File: src/rtl/curve25519_pkg.sv
// Shared constants and types for the Curve25519 field datapath.
// Field prime p = 2^255-19, the Fermat inversion exponent and the exponentiator state type.
package curve25519_pkg;

   localparam int N = 255;

   localparam logic [N-1:0] P         = {N{1'b1}} - N'(18);
   localparam logic [N-1:0] P_MINUS_2 = {N{1'b1}} - N'(20);

   typedef enum logic [2:0] {
      S_IDLE      = 3'd0,
      S_SCAN      = 3'd1,
      S_SQR_ISSUE = 3'd2,
      S_SQR_WAIT  = 3'd3,
      S_MUL_ISSUE = 3'd4,
      S_MUL_WAIT  = 3'd5,
      S_FIN       = 3'd6
   } pow_state_t;

endpackage

File: src/rtl/pow_modp.sv
// Left-to-right square-and-multiply sequencer computing base^exp mod p.
// Drives an external mod-p multiplier through the mul_* ports.
module pow_modp #(
   parameter int N           = 255,
   parameter int MUL_TIMEOUT = 1024
) (
   input  logic         clk,
   input  logic         rst,
   input  logic         start,
   input  logic [N-1:0] base,
   input  logic [N-1:0] exp,
   output logic [N-1:0] result,
   output logic         done,
   output logic         busy,
   output logic         err,
   output logic         mul_rst_n,
   output logic [N-1:0] mul_x,
   output logic [N-1:0] mul_y,
   input  logic [N-1:0] mul_prod,
   input  logic         mul_data_rdy,
   output logic [2:0]   dbg_state
);
   import curve25519_pkg::*;

   localparam int IW = $clog2(N);
   localparam int CW = $clog2(MUL_TIMEOUT + 2);

   pow_state_t     r_state,  w_state_nxt;
   logic [N-1:0]   r_base,   w_base_nxt;
   logic [N-1:0]   r_exp,    w_exp_nxt;
   logic [N-1:0]   r_acc,    w_acc_nxt;
   logic [N-1:0]   r_result, w_result_nxt;
   logic [N-1:0]   r_mul_x,  w_mul_x_nxt;
   logic [N-1:0]   r_mul_y,  w_mul_y_nxt;
   logic [IW-1:0]  r_idx,    w_idx_nxt;
   logic [CW-1:0]  r_wcnt,   w_wcnt_nxt;
   logic           r_done,   w_done_nxt;
   logic           r_err,    w_err_nxt;
   logic           w_rdy_ok;
   logic           w_tmo;

   // A product is only trusted from the second wait cycle on: the multiplier may
   // still present the ready of its previous run in the first cycle after restart.
   assign w_rdy_ok = (r_wcnt != '0) && mul_data_rdy;
   assign w_tmo    = r_wcnt > CW'(MUL_TIMEOUT);

   always_ff @(posedge clk or posedge rst) begin
      if (rst) begin
         r_state  <= S_IDLE;
         r_base   <= '0;
         r_exp    <= '0;
         r_acc    <= '0;
         r_result <= '0;
         r_mul_x  <= '0;
         r_mul_y  <= '0;
         r_idx    <= '0;
         r_wcnt   <= '0;
         r_done   <= 1'b0;
         r_err    <= 1'b0;
      end else begin
         r_state  <= w_state_nxt;
         r_base   <= w_base_nxt;
         r_exp    <= w_exp_nxt;
         r_acc    <= w_acc_nxt;
         r_result <= w_result_nxt;
         r_mul_x  <= w_mul_x_nxt;
         r_mul_y  <= w_mul_y_nxt;
         r_idx    <= w_idx_nxt;
         r_wcnt   <= w_wcnt_nxt;
         r_done   <= w_done_nxt;
         r_err    <= w_err_nxt;
      end
   end

   always_comb begin
      w_state_nxt  = r_state;
      w_base_nxt   = r_base;
      w_exp_nxt    = r_exp;
      w_acc_nxt    = r_acc;
      w_result_nxt = r_result;
      w_mul_x_nxt  = r_mul_x;
      w_mul_y_nxt  = r_mul_y;
      w_idx_nxt    = r_idx;
      w_wcnt_nxt   = r_wcnt;
      w_done_nxt   = 1'b0;
      w_err_nxt    = r_err;

      case (r_state)
         S_IDLE: begin
            if (start) begin
               w_base_nxt = base;
               w_exp_nxt  = exp;
               w_err_nxt  = 1'b0;
               if (exp == '0) begin
                  w_acc_nxt   = N'(1);
                  w_state_nxt = S_FIN;
               end else begin
                  w_idx_nxt   = IW'(N - 1);
                  w_state_nxt = S_SCAN;
               end
            end
         end
         // Walk down from the top bit until the leading one is found.
         S_SCAN: begin
            if (r_exp[r_idx]) begin
               w_acc_nxt = r_base;
               if (r_idx == '0) begin
                  w_state_nxt = S_FIN;
               end else begin
                  w_idx_nxt   = r_idx - IW'(1);
                  w_state_nxt = S_SQR_ISSUE;
               end
            end else begin
               w_idx_nxt = r_idx - IW'(1);
            end
         end
         S_SQR_ISSUE: begin
            w_wcnt_nxt  = '0;
            w_state_nxt = S_SQR_WAIT;
         end
         S_MUL_ISSUE: begin
            w_wcnt_nxt  = '0;
            w_state_nxt = S_MUL_WAIT;
         end
         S_SQR_WAIT, S_MUL_WAIT: begin
            if (w_rdy_ok) begin
               w_acc_nxt = mul_prod;
               if (r_state == S_SQR_WAIT && r_exp[r_idx]) begin
                  w_state_nxt = S_MUL_ISSUE;
               end else if (r_idx == '0) begin
                  w_state_nxt = S_FIN;
               end else begin
                  w_idx_nxt   = r_idx - IW'(1);
                  w_state_nxt = S_SQR_ISSUE;
               end
            end else if (w_tmo) begin
               w_err_nxt    = 1'b1;
               w_result_nxt = '0;
               w_done_nxt   = 1'b1;
               w_state_nxt  = S_IDLE;
            end else begin
               w_wcnt_nxt = r_wcnt + CW'(1);
            end
         end
         S_FIN: begin
            w_result_nxt = r_acc;
            w_done_nxt   = 1'b1;
            w_state_nxt  = S_IDLE;
         end
         default: w_state_nxt = S_IDLE;
      endcase

      // Operands are loaded on entry to an issue cycle and held through the wait.
      if (w_state_nxt == S_SQR_ISSUE) begin
         w_mul_x_nxt = w_acc_nxt;
         w_mul_y_nxt = w_acc_nxt;
      end else if (w_state_nxt == S_MUL_ISSUE) begin
         w_mul_x_nxt = w_acc_nxt;
         w_mul_y_nxt = r_base;
      end
   end

   assign result    = r_result;
   assign done      = r_done;
   assign err       = r_err;
   assign busy      = (r_state != S_IDLE);
   assign mul_rst_n = (r_state == S_SQR_WAIT) || (r_state == S_MUL_WAIT);
   assign mul_x     = r_mul_x;
   assign mul_y     = r_mul_y;
   assign dbg_state = r_state;

endmodule
File: config.mk
export PLATFORM = asap7
export DESIGN_NAME = pow_modp
export DESIGN_NICKNAME = d
export VERILOG_FILES = /design/src/rtl/curve25519_pkg.sv /design/src/rtl/pow_modp.sv
export SDC_FILE = /design/constraint.sdc
export NUM_CORES = 2
export LEC_CHECK = 0
export ABC_AREA = 1
export BUFFER_PORTS_ARGS = -buffer_cell BUFx2_ASAP7_75t_R
export CAP_MARGIN = 5
export CORE_AREA = 1.5 1.5 51.1 51.3
export CORNER = TC
export DETAILED_ROUTE_END_ITERATION = 12
export DIE_AREA = 0 0 52.6 52.8
export GPL_TIMING_DRIVEN = 0
export PLACE_DENSITY = 0.73
export SLEW_MARGIN = 15
export SYNTH_ARGS = -nofsm -noshare
export SYNTH_HDL_FRONTEND = slang
export SYNTH_SLANG_ARGS = --single-unit
File: constraint.sdc
# times in ps, capacitances in fF
create_clock -name clk -period 9310 [get_ports clk]
set_input_delay 931 -clock clk [delete_from_list [all_inputs] [get_ports clk]]
set_output_delay 931 -clock clk [all_outputs]
set_load 1 [all_outputs]
==> After elaboration in Yosys (flattened, before gate mapping) <==
Cells that the tools add are included.
W data, S select, Z words.
{ "totals": {"regBits": 1554, "output_inout_bits": 772} }
{ "classes": {"magnitude_cmp": 2, "mux": 39, "reduce_logical": 20, "n_eq_ne": 15, "add_sub_neg": 2} }
{ "op_table": {"columns": ["op", "count"], "rows": [
  ["$mux W255", 10],
  ["$pmux W255 S3", 1],
  ["$pmux W255 S2", 1],
  ["$logic_not A255 Y1", 1],
  ["$mux W8", 6],
  ["$pmux W8 S3", 1],
  ["$mux W11", 2],
  ["$pmux W11 S2", 1],
  ["$mux W3", 7],
  ["$pmux W3 S5", 1],
  ["$ne A2 B2 Y1 const B", 7],
  ["$eq A3 B3 Y1 const B", 4],
  ["$add A11 B1 Y11 const B", 1],
  ["$gt A11 B11 Y1 const B", 1],
  ["$reduce_bool A11 Y1", 1],
  ["$eq A3 B2 Y1 const B", 3],
  ["$lt A8 B9 Y1 const B", 1],
  ["$bmux W1 S8", 1],
  ["$logic_not A8 Y1", 1],
  ["$reduce_bool A2 Y1", 4],
  ["$sub A8 B1 Y8 const B", 1],
  ["$mux W1", 6],
  ["$reduce_and A3 Y1", 2],
  ["$reduce_bool A3 Y1", 2],
  ["9 further kinds", 12]
]} }

==> Logic depth before layout (Yosys ltp) <==
{ "depth": {"word_depth": 9, "mapped_depth": 22} }

==> Worst setup path before layout <==
Ideal clock, no wire load.
{ "synth_timing": {"kind": "input -> register", "startpoint": "input port exp[54]", "endpoint": "register r_mul_y[10], in the netlist mul_y[10]", "path_stages": 17, "required_time_ps": 9281.7, "path_buffers": 2, "slack_ps": 7976.3, "t_arrival_ps": 1305.3, "cell_sequence": "OR4x1 -> NOR2x1 -> NAND2x1 -> NOR2x1 -> AND4x1 -> NAND2x1 -> NAND2x1 -> NAND2x1 -> INVx1 -> OAI21x1 -> AOI21x1 -> NAND2x1 -> INVx2 -> NOR2x2 -> BUFx2 -> BUFx2 -> OAI21x1"} }
{ "synth_via": {"elab_chain_len": 6} }
{ "synth_lines": {"columns": ["element", "line_no", "source"], "rows": [
  ["start, declared", "pow_modp.sv:11", "input logic [N-1:0] exp,"],
  ["$logic_not A255 Y1 *", "pow_modp.sv:94", "if (exp == '0) begin"],
  ["$mux W3 *", "pow_modp.sv:94", null],
  ["$mux W3 *", "pow_modp.sv:90", "if (start) begin"],
  ["$pmux W3 S5 *", "pow_modp.sv:88", "case (r_state)"],
  ["net w_state_nxt[0]", "pow_modp.sv:28", "pow_state_t r_state, w_state_nxt;"],
  ["$eq A3 B2 Y1 / $eq A3 B3 Y1 (equally long branches)", "pow_modp.sv:154, pow_modp.sv:157", null],
  ["$mux W255 / $reduce_bool A2 Y1 (equally long branches)", null, null],
  ["end signal, assigned", "pow_modp.sv:67", "r_mul_y <= w_mul_y_nxt;"],
  ["end, declared", "pow_modp.sv:34", "logic [N-1:0] r_mul_y, w_mul_y_nxt;"]
]} }
Mark *: on every way through the listed nets, which the timed path passes. The rest lies on a longest branch.
A chain may end at the register's enable or synchronous reset.

==> Worst setup path after layout <==
{ "layout_timing": {"startpoint": "register r_state[1], in the netlist dbg_state[1]", "endpoint": "output port mul_rst_n"} }
{ "layout_via": {"elab_chain_len": 2} }
{ "layout_lines": {"columns": ["element", "line_no", "source"], "rows": [
  ["start, declared", "pow_modp.sv:28", null],
  ["start signal, assigned", "pow_modp.sv:61", "r_state <= w_state_nxt;"],
  ["$eq A3 B2 Y1 / $eq A3 B3 Y1 (equally long branches)", "pow_modp.sv:167", "assign mul_rst_n = (r_state == S_SQR_WAIT) || (r_state == S_MUL_WAIT);"],
  ["$logic_or A1 B1 Y1 *", "pow_modp.sv:167", null],
  ["end, declared", "pow_modp.sv:16", "output logic mul_rst_n,"]
]} }
Every way passes the cells marked *; elsewhere a longest branch is shown, timed or not.

==> results.md <==
* Worst Slack Setup Final at 7880 ps
* Final instance area at 1487 um2
* Setup TNS at 0 ps
* CP delay by family, top: buffers and inverters
* Async SR Flop Fraction at 100.0%
* Library cells used by synthesis at 33
* Required arrival time at the worst endpoint at 8379 ps
* FMAX at 699.1 MHz
* Mean Syn Cell Area at 0.1463 um2
* Wire per inst at 3.684 um
* Crit path cell chain: INVx1 > AND3x1 > AO21x1 > BUFx2 > BUFx2 > BUFx2 > BUFx2
* ANT nets after route at 0
* Multi-input logic area at 537.9 um2
* DRT Pass-1 Iters at 6
* Final Max Slew Viols at 0
* Tcrit/Tclk final at 15.36%
* Syn. warnings at 1
* Simple-Gate Fraction of Synth Area at 13.28%
* CTS clk-pin slew, worst paths at 16 ps
* Post-CTS Hold Fix Bufs at 0
* Total of max-cap violations at 0
* Post-Synthesis Cells at 8,407
* Flops & latches, synth at 1,554
* Max incr delay on CP at 75 ps
* R2R depth at 20
* Port Buffers at 1,540
* Worst setup path start: dbg_state[1]
* Adder-cell share of the synthesized area at 0%
* Cell repeated most along the worst path: BUFx2
* HP Class: register to register
* CP max-delay cell: DFFASRHQNx1
* Max_slew headroom at 40.11%
* Worst vdd ir at 0.0003919 V
* Most frequent cell after synthesis: DFFASRHQNx1
* Core area at 2463 um2
* P&R area growth vs syn at 20.91%
* Worst slack at placement at 7811 ps
* Chip Height at 52.80 um
* Clock Skews at 17.81 ps
* Vias in the first global route at 86.80k
* Longest Clk Path Bufs at 3
* Sequential share of the synthesized area at 47.89%
* Top Ports at 1,541
* Placed Area at 1439 um2
* Flop2flop setup slack at 8541 ps
* Dominant cells by area after synthesis: DFFASRHQNx1 (48%), OAI21x1 (11%), AO21x1 (5.8%)
* Post-synthesis cell area at 1230 um2
* Vias at 100.8k
* Worst-Margin Slew at 191.6 ps
* Leading area contributor after synthesis: DFFASRHQNx1
* FF-to-FF End: mul_y[108]
* CTS tree: built
* Residual DRC at 0
* FP Rows at 184
* CP startpoint kind: register
* Leak at 1022 nW
* Htree depth at 3
* CP Max Fanout at 10
* Fin. Hold Viols at 0
* CP Capture Type: output port
* Setup-failing EPs final at 0
* Critical R2R Launch: r_idx[1]
* N_diodes at 0
* Fill cells at 12.90k
* Global-route usage over all layers at 18.69%
* Die Wd at 52.60 um
* Largest family of logic cells by synthesized area: compound AO/OA/AOI/OAI gates
* Hold Path Stages at 1
* Nets at 12.40k
* Clk sink count at 1,554
* Arr. time, crit path at 499 ps
* Gp weighted congestion at 0.6614
* Die area at 2777 um2
* Iteration-0 DRC Markers at 2,687
* Xor and xnor area share after synthesis at 0.06519%
* Setup bufs post-CTS at 0
* CP Class: register to output port
* Compound-gate portion of the synthesized area at 30.38%
* Initial Utilization at 49.95%
* GR Overflow Total at 0
* Dpl hpwl at 36,290 um
* Resized cells post-CTS at 0
* Hold path start: mul_x[212]
* WP depth at 7
* Final Util at 60.39%
* Status: finished clean
* CP Buf/Inv Count at 5
* Pwr/cell area at 903.4 nW/um2
* Share of Yosys cell area claimed by the top area cell type at 47.89%
* RSZ-0062 raised after global routing: false
* Share of layout cells above drive strength 1 at 26.08%
* Minimum clock period at 1430 ps
* Routed WL at 44,790 um
* Synth cell count leaders: DFFASRHQNx1 (1,554), OAI21x1 (1,125), INVx1 (1,115)
* Combined flip-flop and latch cell area at 589.1 um2
* Clk Latency, worst-skew pair at 111 ps
* TritonCTS Buffers at 88
* Worst Hold End: mul_x[212]
* Ys flop type: DFFASRHQNx1
* Largest net degree at the start of global routing at 54
* Via/cell ratio at 8.294
* Clock Tree Root: BUFx16f
* First-pass GRT wire length at 61,510 um
[cells in the final DEF, fill, tap and decap left out, types with 259 or more instances in the layout]
| cell type | n |
|---|---|
| DFFASRHQNx1 | 1554 |
| INVx1 | 1114 |
| NOR2x1 | 584 |
| OA21x2 | 282 |
| NAND3x1 | 259 |
| AOI21x1 | 586 |
| AND3x1 | 327 |
| TIEHIx1 | 1554 |
| BUFx2 | 2251 |
| OAI21x1 | 1125 |
| AO21x1 | 822 |
| AND2x2 | 285 |
[power by group]
part | internal (mW) | switching [mW] | leakage [nW] | total [mW]
logic | 0.286 | 0.510 | 692 | 0.797
clock network | 0.108 | 0.0736 | 74.7 | 0.182
registers | 0.301 | 0.0630 | 255 | 0.364
[worst register-to-register path: stages, from the launching register on]
cell and delay [ps]:
DFFASRHQNx1 55, BUFx3 35, INVx3 28, NAND2x1 54
BUFx2 73, OAI21x1 28, NOR3x1 21, OAI21x1 15
NOR2x1 19, OAI21x1 13, NOR2x1 31, NOR2x1 35
OAI21x1 46, OAI21x1 26, NOR2x2 30, NAND2x1 29
INVx2 30, BUFx2 51, BUFx2 74, AOI21x1 34
OAI21x1 19
[area by class of cell]
class                   count  share of cell area [%]
clock buffers             134                   3.019
repair buffers           1577                   8.590
flip-flops and latches   1554                   39.61
plain buffers             731                   3.627
clock inverters            26                  0.2108
inverters                1119                   3.300
multi-input cells        5002                   36.17
well taps                 461                  0.9039
tie cells                1554                   4.570
[layer usage]
metal	global-route usage [%]	vias up	wire [um]
M7	0.07934	-	28
M6	0.1681	16	56
M5	7.098	30	2947
M4	10.05	1483	8348
M3	36.32	10214	20670
M2	39.00	55843	12740
M1	-	33253	-
[cell families after synthesis]
family	after synthesis
and+or+nand+nor	1632
AOI/OAI and AO/OA	3365
xor gates and xnor gates	5
buffers and inverters	1850
other	1
DFF	1554
[state kept, by name, indices dropped and copies added (netlist names)]
signal     cells
dbg_state      3
done           1
err            1
mul_x        255
mul_y        255
r_acc        255
r_base       255
r_exp        255
r_idx          8
r_wcnt        11
result       255
[per-stage QoR]
step | instances | power [mW] | hold slack [ps]
global placement | 11961 | 1.158 | 56.25
finish | 12158 | 1.344 | 55.82
floorplan | 9960 | 0.9910 | 54.70
CTS | 12158 | 1.334 | 56.08
global route | 12158 | 1.380 | 56.28
detailed placement | 11998 | 1.154 | 56.41
[how the worst max path moves through the flow]
| stage | endpoint | slack, ps |
|---|---|---|
| after floorplan | dbg_state[0] | 4003 |
| after global placement | mul_x[32] | 2768 |
| after detailed placement | mul_y[105] | 7811 |
| after CTS | mul_rst_n | 7861 |
| after global routing | mul_rst_n | 7852 |
| final | mul_rst_n | 7880 |
Power figures use the tool's default switching activity.
